### src/rtl/ber_pkg.sv
// Shared constants and helpers for the bit-error-rate meter.
package ber_pkg;

    localparam int MODE_CYCLE = 0;
    localparam int MODE_BIT   = 1;

    // Returns {saturated, sum}. The sum is clamped to 2^w-1.
    function automatic logic [64:0] sat_add(input logic [63:0] a,
                                            input logic [63:0] b,
                                            input int unsigned w);
        logic [64:0] sum;
        logic [64:0] lim;
        sum = {1'b0, a} + {1'b0, b};
        lim = (65'd1 << w) - 65'd1;
        if (sum > lim) return {1'b1, lim[63:0]};
        return {1'b0, sum[63:0]};
    endfunction

    function automatic int unsigned clamp_nb(input int unsigned n, input int unsigned dw);
        return (n > dw) ? dw : n;
    endfunction

endpackage

### src/rtl/ber_popcount.sv
// Combinational population count of the masked difference word.
module ber_popcount #(
    parameter int DATA_W = 8,
    parameter int PC_W   = $clog2(DATA_W + 1)
) (
    input  logic [DATA_W-1:0] i_data,
    output logic [PC_W-1:0]   o_count
);

    always_comb begin
        o_count = '0;
        for (int i = 0; i < DATA_W; i++)
            o_count = o_count + PC_W'(i_data[i]);
    end

endmodule

### src/rtl/ber_meter.sv
// Bit-error-rate meter: per-window error/bit accumulation with a result strobe.
// Optional peak-error hold is enabled by defining BER_PEAK_HOLD_EN.
module ber_meter
    import ber_pkg::*;
#(
    parameter int DATA_W        = 8,
    parameter int CNT_W         = 32,
    parameter int MODE          = 0,
    parameter int WINDOW_CYCLES = 240_000_000,
    parameter int WINDOW_BITS   = 1_000_000,
    parameter int NB_W          = $clog2(DATA_W + 1)
) (
    input  logic              CLK,
    input  logic              RST,
    input  logic              clear_i,
    input  logic              valid_i,
    input  logic [DATA_W-1:0] sent_data,
    input  logic [DATA_W-1:0] recv_data,
    input  logic [NB_W-1:0]   number_of_bits,
    output logic              valid_o,
    output logic [CNT_W-1:0]  error_count,
    output logic [CNT_W-1:0]  bit_count,
    output logic              overflow_o,
    output logic [CNT_W-1:0]  peak_errors
);

    localparam int CYC_W = (WINDOW_CYCLES > 1) ? $clog2(WINDOW_CYCLES) : 1;

    logic [NB_W-1:0]   w_n;
    logic [DATA_W-1:0] w_mask;
    logic [DATA_W-1:0] r_diff;
    logic [NB_W-1:0]   r_nb;
    logic              r_v;
    logic [NB_W-1:0]   w_pop;
    logic [63:0]       w_add_err, w_add_bit;
    logic [64:0]       w_err_res, w_bit_res;
    logic [CNT_W-1:0]  w_err_sum, w_bit_sum;
    logic              w_ovf, w_close;
    logic [CNT_W-1:0]  r_err_acc, r_bit_acc;
    logic              r_ovf;
    logic [CYC_W-1:0]  r_cyc;

    always_comb begin
        w_n    = NB_W'(clamp_nb(32'(number_of_bits), DATA_W));
        w_mask = '0;
        for (int i = 0; i < DATA_W; i++)
            w_mask[i] = (i < int'(w_n));
    end

    always_ff @(posedge CLK) begin
        if (!RST || clear_i) begin
            r_diff <= '0;
            r_nb   <= '0;
            r_v    <= 1'b0;
        end else begin
            r_diff <= (sent_data ^ recv_data) & w_mask;
            r_nb   <= w_n;
            r_v    <= valid_i;
        end
    end

    ber_popcount #(.DATA_W(DATA_W), .PC_W(NB_W)) u_pop (
        .i_data  (r_diff),
        .o_count (w_pop)
    );

    // Stage-2 sums double as the close-cycle snapshot.
    always_comb begin
        w_add_err = r_v ? 64'(w_pop) : 64'd0;
        w_add_bit = r_v ? 64'(r_nb)  : 64'd0;
        w_err_res = sat_add(64'(r_err_acc), w_add_err, CNT_W);
        w_bit_res = sat_add(64'(r_bit_acc), w_add_bit, CNT_W);
        w_err_sum = CNT_W'(w_err_res[63:0]);
        w_bit_sum = CNT_W'(w_bit_res[63:0]);
        w_ovf     = r_ovf | w_err_res[64] | w_bit_res[64];
        if (MODE == MODE_CYCLE)
            w_close = (r_cyc == CYC_W'(WINDOW_CYCLES - 1));
        else
            w_close = (w_bit_res[63:0] >= 64'(WINDOW_BITS));
    end

    always_ff @(posedge CLK) begin
        if (!RST || clear_i)
            r_cyc <= '0;
        else if (MODE == MODE_CYCLE)
            r_cyc <= w_close ? '0 : r_cyc + CYC_W'(1);
    end

    always_ff @(posedge CLK) begin
        if (!RST || clear_i || w_close) begin
            r_err_acc <= '0;
            r_bit_acc <= '0;
            r_ovf     <= 1'b0;
        end else begin
            r_err_acc <= w_err_sum;
            r_bit_acc <= w_bit_sum;
            r_ovf     <= w_ovf;
        end
    end

    // clear_i suppresses the strobe but leaves the last published result intact.
    always_ff @(posedge CLK) begin
        if (!RST) begin
            valid_o     <= 1'b0;
            error_count <= '0;
            bit_count   <= '0;
            overflow_o  <= 1'b0;
        end else if (clear_i) begin
            valid_o <= 1'b0;
        end else begin
            valid_o <= w_close;
            if (w_close) begin
                error_count <= w_err_sum;
                bit_count   <= w_bit_sum;
                overflow_o  <= w_ovf;
            end
        end
    end

`ifdef BER_PEAK_HOLD_EN
    logic [CNT_W-1:0] r_peak;

    always_ff @(posedge CLK) begin
        if (!RST || clear_i)
            r_peak <= '0;
        else if (w_close && (w_err_sum > r_peak))
            r_peak <= w_err_sum;
    end

    assign peak_errors = r_peak;
`else
    assign peak_errors = '0;
`endif

endmodule

### config.mk
export PLATFORM = asap7
export DESIGN_NAME = ber_meter
export DESIGN_NICKNAME = d
export VERILOG_FILES = /design/src/rtl/ber_pkg.sv /design/src/rtl/ber_popcount.sv /design/src/rtl/ber_meter.sv
export SDC_FILE = /design/constraint.sdc
export NUM_CORES = 1
export LEC_CHECK = 0
export ABC_CLOCK_PERIOD_IN_PS = 900
export BUFFER_PORTS_ARGS = -buffer_cell BUFx4_ASAP7_75t_R
export CELL_PAD_IN_SITES_DETAIL_PLACEMENT = 1
export CELL_PAD_IN_SITES_GLOBAL_PLACEMENT = 2
export CORE_AREA = 1 1 25.7 13.6
export CORNER = TC
export CTS_BUF_LIST = BUFx8_ASAP7_75t_R
export DETAILED_ROUTE_END_ITERATION = 12
export DIE_AREA = 0 0 26.7 14.6
export PLACE_DENSITY_LB_ADDON = 0.1
export SYNTH_ARGS = -nofsm -noshare
export SYNTH_HDL_FRONTEND = slang
export SYNTH_SLANG_ARGS = --single-unit
export TNS_END_PERCENT = 1
### constraint.sdc
# times in ps, capacitances in fF
create_clock -name CLK -period 900 [get_ports CLK]
set_clock_uncertainty 20 [all_clocks]
set_input_delay 135 -clock CLK [delete_from_list [all_inputs] [get_ports CLK]]
set_output_delay 135 -clock CLK [all_outputs]
set_load 1 [all_outputs]
Word-level counts from Yosys, hierarchy flattened

Cells that the tools add are included.

Input port bits: 24
Register bits after elaboration: 172
Output and inout port bits: 98
Word-level logic and storage cells: 54

Magnitude comparators: 11
Bitwise logic cells: 6
Multiplexer cells: 9
Add/subtract/negate cells: 10
Eq/ne operators: 1
Reductions and logical operators: 6

Operators with widths:

| cell                    | number |
|---|---|
| $mux W65                | 4 |
| $add A32 B4 Y33         | 2 |
| $gt A33 B32 Y1 const B  | 2 |
| $add A28 B1 Y28 const B | 1 |
| $eq A28 B28 Y1 const B  | 1 |
| $add A4 B1 Y4           | 6 |
| $lt A3 B4 Y1 const A    | 4 |
| $mux W4                 | 3 |
| $and A8 B8 Y8           | 1 |
| $lt A1 B4 Y1 const A    | 2 |
| $lt A2 B4 Y1 const A    | 2 |
| $xor A8 B8 Y8           | 1 |
| $gt A4 B4 Y1 const B    | 1 |
| $reduce_or A2 Y1        | 2 |
| $add A1 B1 Y2           | 1 |
| $logic_or A1 B1 Y1      | 2 |
| $mux W1                 | 2 |
| $not A1 Y1              | 2 |
| $or A1 B1 Y1            | 2 |
| $reduce_and A2 Y1       | 1 |
| $logic_not A1 Y1        | 1 |

Depth between registers and ports, before layout

Gate-level depths: netlist (run 1).

Word-level depth: 14
Gate-level depth with buffers: 18
Mapped depth without buffers: 17

Cells and area by module

Synthesis (run 1) repeated with hierarchy kept, for this count alone.

Cell total of the unflattened synthesis: 916
Area total of the unflattened synthesis: 121.072 µm²

Modules (own cells, without submodules):

| module       | seq. area each (µm²) | cells each | area each (µm²) | times used |
|---|---|---|---|---|
| ber_meter    | 50.155               | 895        | 118.929         | 1 |
| ber_popcount | 0.000                | 21         | 2.143           | 1 |

Worst setup path after synthesis (run 1)

No wires, ideal clock.

Path type: register -> register
Start: reg r_diff[1]
End: reg error_count[12]
Period minus slack after synthesis: 676.1 ps
Setup time: 17.9 ps
Stages on the path, launching flop included: 19
Data required time: 862.1 ps
Setup slack: 223.9 ps
Arrival time: 638.2 ps
Path buffers: 1
Cells stage by stage: DFFHQNx1 XOR2x2 FAx1 INVx1 FAx1 INVx1 FAx1 FAx1 NAND2x1 FAx1 INVx1 NOR2x1 OR5x1 MAJx2 BUFx2 NAND2x1 OR2x2 AO21x1 OA21x2

Cells in the longest elaborated chain, start to end: 12

Ends and longest elaborated chain:

| what                            | RTL line           | text |
|---|---|---|
| start: declaration              | ber_meter.sv:31    | `logic [DATA_W-1:0] r_diff;` |
| start signal: assignment        | ber_meter.sv:56    | `r_diff <= (sent_data ^ recv_data) & w_mask;` |
| $add A1 B1 Y2 (*)               | ber_popcount.sv:13 | `o_count = o_count + PC_W'(i_data[i]);` |
| $add A4 B1 Y4 (*) (6 in series) | ber_popcount.sv:13 |  |
| $mux W4 (*)                     | ber_meter.sv:69    | `w_add_err = r_v ? 64'(w_pop) : 64'd0;` |
| $add A32 B4 Y33 (*)             | ber_pkg.sv:13      | `sum = {1'b0, a} + {1'b0, b};` |
| $gt A33 B32 Y1                  | ber_pkg.sv:15      | `if (sum > lim) return {1'b1, lim[63:0]};` |
| $mux W1                         | ber_pkg.sv:15      |  |
| $mux W65 (*)                    | ber_pkg.sv:16      | `return {1'b0, sum[63:0]};` |
| end signal: assignment          | ber_meter.sv:113   | `error_count <= w_err_sum;` |
| end: declaration                | ber_meter.sv:21    | `output logic [CNT_W-1:0] error_count,` |

Mark *: on every way between the ends. The rest lies on a longest branch, timed or not.
A chain may end at the register's enable or synchronous reset.

Worst setup path after layout (run 1)

Start: reg r_diff[1]
End: reg overflow_o

Cells in the longest elaborated chain, start to end: 14

Ends and longest elaborated chain:

| what                        | RTL line           | text |
|---|---|---|
| $add A1 B1 Y2               | ber_popcount.sv:13 |  |
| $add A4 B1 Y4 (6 in series) | ber_popcount.sv:13 |  |
| $mux W4                     | ber_meter.sv:69    |  |
| $add A32 B4 Y33             | ber_pkg.sv:13      |  |
| $gt A33 B32 Y1              | ber_pkg.sv:15      |  |
| $mux W1                     | ber_pkg.sv:15      |  |
| $mux W65                    | ber_pkg.sv:16      |  |
| $or A1 B1 Y1 (2 in series)  | ber_meter.sv:75    | `w_ovf = r_ovf \| w_err_res[64] \| w_bit_res[64];` |
| end signal: assignment      | ber_meter.sv:115   | `overflow_o <= w_ovf;` |
| end: declaration            | ber_meter.sv:23    | `output logic overflow_o,` |

Every way passes these cells.

==> run_results.csv, run 1 <==
group,metric,value,unit
status,status,"completed",
setup_path,reg2reg_to,"overflow_o",
drt,drc,0,
cells_and_area,seq_area,50.16,sq um
die,fp.dieW,26.70,microns
drt,wl_m2,1300,microns
clocking,cts_tree,"done",
global_routing,grt_pass1_wl,3789,microns
setup_path,crit_buf_inv,4,
synth,synth_compound_gate_area_share,16.26,%
setup_path,end_kind,"flip-flop",
clocking,cts.repair.resized,0,
synth,syn_inst,904,
drt,drt_first_pass_iters,4,
drt,antenna_left,0,
place,place_congestion,0.5397,
pwr,p_leak,135.9,nW
timing,setup_viol,0,
drt,route.m4.wl,153,microns
global_routing,grt_start_max_net_pins,69,
clocking,post-cts-setup-buffers,0,
setup_path,critical_path.cell_chain,"XOR2x2, FAx1, INVx1, FAx1, INVx1, FAx1, FAx1, NAND2x1, FAx1, INVx1, NOR2x1, OR5x1, MAJx2, AND3x1, BUFx3, OR3x1, OA211x2",
synth,synth-seq-area-share,42.81,%
worst_hold_path,hold-path-endpoint,"error_count[28]",
drt,drt-initial-drc-count,154,
setup_path,critPathLaunch,"r_diff[1]",
cells_and_area,drive_above_1_share,38.31,%
synth,synth_warnings,1,
die,initial_core_util,38.31,%
place,place_ws,130.2,ps
clocking,cts.sinks,172,
setup_path,worst_path_most_repeated_cell,"FAx1",
clocking,clkLatencyLatePin,66,ps
drt,vias,7666,
die,die_height,14.60,microns
setup_path,critical_path_class,"reg -> reg",
cells_and_area,mostFrequentLayoutCells,"172 x DFFHQNx1, 110 x INVx1, 89 x BUFx4, 77 x OA21x2, 73 x NAND2x1",
setup_path,cp_top_family,"adder cells",
timing,tightest_slew,190.1,ps
timing,fin_crit_sh,86.05,%
setup_path,r2r-start,"r_diff[1]",
cells_and_area,diodes,0,
clocking,clk_pin_slew,17,ps
synth,synth-simple-area-share,24.71,%
cells_and_area,area_growth,10.49,%
setup_path,worst_ep_arrival_time,812,ps
setup_path,crit_path_top_delay_cell,"FAx1",
pwr,vdd_ir_drop_max,0.0008332,V
clocking,postCtsHoldBufs,0,
global_routing,overflow,0,
timing,hold_viol,0,
synth,synth-seq-cells,172,
timing,hold_slack,38.90,ps
timing,fmax,1291,MHz
die,rows,46,
drt,wl,2431,microns
drt,post_drt_wl_per_cell,2.259,microns
clocking,numCtsBuffers,17,
worst_hold_path,worstHoldPathType,"reg -> reg",
synth,synth.avg_cell_area,0.1296,sq um
pwr,powerDensity,3133,mW/mm^2
global_routing,grt_pass1_vias,7162,
clocking,cts_root_buffer,"BUFx8",
timing,maxSlewViolCount,0,
die,io_pins,122,
timing,rsz0062_at_grt,"false",
setup_path,r2r_cells,17,
synth,synth_comb_area_leader,"simple AND/OR/NAND/NOR gates",
drt,via_per_inst,7.125,
global_routing,grt_use_total,7.739,%
synth,synth.distinct_cells,32,
setup_path,crit_fanout,22,
worst_hold_path,hold_depth,1,
place,dp_hpwl,1733,microns
setup_path,cp.required,938,ps
die,die-area,389.8,sq um
synth,syn_area,117.2,sq um
synth,synthAdderAreaFrac,1.618,%
setup_path,r2r_slack,126,ps
cells_and_area,nets,1004,
setup_path,start_kind,"flip-flop",
drt,wl_m3,897,microns
clocking,cts_max_level,4,
timing,tns,0,ps
pwr,power.total,405.6,uW
cells_and_area,final_common_cell,"DFFHQNx1",
timing,worst_slack,125.5,ps
worst_hold_path,min-delay-start,"error_count[28]",
cells_and_area,multiInputGateArea,56.66,sq um
synth,synth_xor_area_share,5.762,%
clocking,clockBufferDepth,2,
place,port_buffers,89,
cells_and_area,fill_cells,1861,
die,design.core.area,305.8,sq um
setup_path,slowest_delay,77,ps
timing,relSlewSlack,40.59,%
job,maxCapViolations,0,
timing,finalCriticalPeriod,774.5,ps
## report_power, final
group / internal (mW) / switching, mW / total, mW
clock: 0.0817 / 0.0802 / 0.162
sequential: 0.227 / 0.000766 / 0.228
combinational: 0.00664 / 0.00872 / 0.0155
## sequential cells by signal, indices dropped and copies added, names as in the netlist
signal and cells:
r_err_acc 32, r_ovf 1, overflow_o 1, r_diff 8, error_count 32, r_cyc 28
r_bit_acc 32, r_v 1, valid_o 1, r_nb 4, bit_count 32
## layout make-up
type | count | area share, %
inverter | 107 | 3.615
timing repair buffer | 95 | 7.422
clock buffer | 21 | 2.838
clock inverter | 10 | 0.4618
sequential | 172 | 38.74
tap | 92 | 2.072
multi-input combinational | 547 | 43.77
tie | 32 | 1.081
## through the flow
step	std cells	util, %	instance area [sq um]
floorplan	935	-	118.5
finish	1076	42.33	129.5
detailed placement	1045	40.93	125.2
global route	1076	42.33	129.5
global placement	1045	40.93	125.2
CTS	1076	42.33	129.5
## layer usage
| metal | global-route usage (%) | share of wire (%) |
|---|---|---|
| M2 | 21.92 | 53 |
| M3 | 11.31 | 37 |
| M4 | 2.580 | 6.3 |
| M5 | 2.580 | 3.2 |
| M6 | 0 | 0 |
| M7 | 0 | 0 |
## worst max path at each step
stage | to | slack (ps) | depth (start not counted)
detailed placement | overflow_o | 130 | 17
CTS | overflow_o | 124 | 17
global placement | error_count[14] | 142 | 17
global route | overflow_o | 84 | 17
finish | overflow_o | 126 | 17
floorplan | error_count[12] | 224 | 18
## synth_stat cells
cell type,instances,area [sq um]
DFFHQNx1,172,50.16
INVx1,107,4.680
OA21x2,77,7.859
BUFx2,76,5.540
NAND2x1,73,6.386
AND2x2,56,4.899
AND3x1,43,3.762
OA211x2,43,5.016
OR3x1,37,3.237
AO21x1,34,2.974
OR2x2,31,2.712
XOR2x2,27,4.330
NOR2x1,21,1.837
OR5x1,20,2.333
OAI21x1,19,2.216
OR4x1,18,1.837
XNOR2x2,14,2.245
FAx1,8,1.633
AND4x1,7,0.7144
AND5x1,3,0.3499
AOI21x1,2,0.2333
MAJx2,2,0.2624
NAND3x1,2,0.3208
NOR3x1,2,0.3208
OA22x2,2,0.2916
OAI22x1,2,0.2916
AND2x4,1,0.1458
AOI211x1,1,0.1750
BUFx3,1,0.08748
OR3x2,1,0.1021
TIELOx1,1,0.04374
XNOR2x1,1,0.1750
## cells by family (layout without fill, tap and decap cells)
family                   after synthesis  after routing
adder cells (fa/ha/maj)               10             10
AO/OA/AOI/OAI                        180            180
other                                  1             32
flip-flops                           172            172
AND/OR/NAND/NOR                      315            315
XOR/XNOR                              42             42
buffers and inverters                184            233
No activity file was read; power rests on OpenSTA's default activity.
==> run 2, diff against run 1 <==
--- a/config.mk
+++ b/config.mk
@@ -5,7 +5,7 @@
 export SDC_FILE = /design/constraint.sdc
 export NUM_CORES = 1
 export LEC_CHECK = 0
-export ABC_CLOCK_PERIOD_IN_PS = 900
+export ABC_CLOCK_PERIOD_IN_PS = 830
 export BUFFER_PORTS_ARGS = -buffer_cell BUFx4_ASAP7_75t_R
 export CELL_PAD_IN_SITES_DETAIL_PLACEMENT = 1
 export CELL_PAD_IN_SITES_GLOBAL_PLACEMENT = 2
==> constraint.sdc (replaced) <==
# times in ps, capacitances in fF
create_clock -name CLK -period 830 [get_ports CLK]
set_clock_uncertainty 20 [all_clocks]
set_input_delay 124.5 -clock CLK [delete_from_list [all_inputs] [get_ports CLK]]
set_output_delay 124.5 -clock CLK [all_outputs]
set_load 1 [all_outputs]
==> run 2 against run 1 <==
  * Combinational power up 8%
  * Critical path depth unchanged
  * Flip-flop and latch count unchanged
  * Wire length decreased by 0.66%
  * Sequential power increased by 8%
  * Largest power group unchanged
  * Highest routed layer unchanged
  * Count of clock-buffer cells in the layout fell by 2
  * Final area is 0.14% higher
  * Critical endpoint is now r_err_acc[27]
==> run_results.csv, run 2 (synthesis gave the netlist of run 1 again) <==
group,metric,value,unit
place,place_congestion,0.5408,
timing,relSlewSlack,32.07,%
die,fp.dieW,26.70,microns
timing,setup_viol,0,
pwr,vdd_ir_drop_max,0.0008606,V
place,port_buffers,89,
setup_path,end_kind,"flip-flop",
cells_and_area,diodes,0,
timing,tns,0,ps
drt,drt-initial-drc-count,169,
timing,finalCriticalPeriod,742.8,ps
worst_hold_path,worstHoldPathType,"reg -> reg",
cells_and_area,fin_util,42.39,%
place,placed_area,125.4,sq um
status,status,"completed",
clocking,cts.repair.resized,0,
setup_path,critical_path.cell_chain,"XOR2x2, FAx1, INVx1, FAx1, INVx1, FAx1, FAx1, NAND2x1, FAx1, INVx1, NOR2x1, OR5x1, MAJx2, NAND2x1, NOR3x1, XNOR2x2, OA21x2",
clocking,clk_pin_slew,17,ps
setup_path,cp.required,862,ps
cells_and_area,nets,1005,
setup_path,crit_fanout,16,
clocking,cts_max_level,4,
drt,vias,7720,
drt,drc,0,
die,initial_core_util,38.31,%
global_routing,grt_pass1_wl,3760,microns
cells_and_area,drive_above_1_share,38.54,%
drt,wl,2415,microns
clocking,clkLatencyLatePin,66,ps
timing,fmax,1346,MHz
global_routing,grt_start_max_net_pins,73,
global_routing,grt_pass1_vias,7184,
timing,rsz0062_at_grt,"false",
clocking,cts.sinks,172,
die,die-area,389.8,sq um
pwr,p_leak,136.4,nW
setup_path,crit_path_top_delay_cell,"FAx1",
drt,drt_first_pass_iters,3,
setup_path,worst_path_most_repeated_cell,"FAx1",
drt,antenna_left,0,
timing,tightest_slew,217.4,ps
die,die_height,14.60,microns
cells_and_area,fill_cells,1846,
setup_path,slowest_delay,80,ps
cells_and_area,final_area,129.6,sq um
setup_path,critical_path_class,"reg -> reg",
die,design.core.area,305.8,sq um
place,dp_hpwl,1756,microns
global_routing,overflow,0,
clocking,clockBufferDepth,2,
timing,hold_viol,0,
die,io_pins,122,
pwr,powerDensity,3374,mW/mm^2
setup_path,start_kind,"flip-flop",
clocking,postCtsHoldBufs,0,
setup_path,worst_ep_arrival_time,775,ps
cells_and_area,final_common_cell,"DFFHQNx1",
timing,fin_crit_sh,89.50,%
timing,maxSlewViolCount,0,
global_routing,grt_use_total,7.698,%
clocking,post-cts-setup-buffers,0,
drt,via_per_inst,7.161,
clocking,cts_tree,"done",
clocking,numCtsBuffers,17,
job,maxCapViolations,0,
drt,post_drt_wl_per_cell,2.240,microns
cells_and_area,area_growth,10.64,%
cells_and_area,mostFrequentLayoutCells,"172 x DFFHQNx1, 109 x INVx1, 89 x BUFx4, 77 x OA21x2, 73 x NAND2x1",
die,rows,46,
clocking,cts_root_buffer,"BUFx8",
==> run 2: cell types whose count changed in the layout (fill, tap and decap cells not counted), sizes merged <==
cell and delta:
INV +3, BUF -1
==> run 2: final timing paths <==
| path | start | to | slack [ps] | depth (start not counted) |
|---|---|---|---|---|
| max | r_diff[1] | r_err_acc[27] | 87 | 17 |
| min | error_count[28] | error_count[28] | 39 | 1 |
| max reg2reg | r_diff[1] | r_err_acc[27] | 87 | 17 |
| min reg2reg | error_count[28] | error_count[28] | 39 | 1 |
==> run 2: final cells by class <==
| cell class | instances | area (sq um) | area share [%] |
|---|---|---|---|
| Inverter | 107 | 4.680 | 3.610 |
| Sequential cell | 172 | 50.16 | 38.69 |
| Clock buffer | 19 | 3.324 | 2.564 |
| Clock inverter | 13 | 0.9185 | 0.7086 |
| Tap cell | 92 | 2.683 | 2.070 |
| Tie cell | 32 | 1.400 | 1.080 |
| Timing Repair Buffer | 96 | 9.812 | 7.569 |
| Multi-Input combinational cell | 547 | 56.66 | 43.71 |
==> run 2: metal layers <==
metal	vias to the layer above	GRT usage, %	wire length (microns)
M4	105	2.719	152
M1	3061	-	-
M6	0	0	0
M2	4261	21.49	1267
M5	0	2.559	86
M3	293	11.38	908
M7	-	0	0
==> run 2: metrics by stage <==
step                hold WS (ps)  power (mW)  std cells  worst slack, ps
global placement           38.67      0.2730       1046            101.1
CTS                        39.62      0.4408       1078            84.41
floorplan                  36.39      0.2712        935            153.9
finish                     39.17      0.4374       1078            87.18
detailed placement         38.91      0.2730       1046            85.64
global route               40.02      0.4487       1078            48.49
==> run 2: power by group <==
part           switching [mW]  internal [mW]
sequential           0.000822          0.246
clock                  0.0908         0.0828
combinational         0.00940        0.00719
total                   0.101          0.336
==> run 2: critical path, delay by kind of cell, from the launching register on <==
| kind | cells | cell delay [ps] |
|---|---|---|
| adders and majority gates | 6 | 307 |
| and+or+nand+nor | 5 | 170 |
| xor gates and xnor gates | 2 | 78 |
| buffers and inverters | 3 | 63 |
| DFF | 1 | 62 |
| AOI/OAI and AO/OA | 1 | 21 |
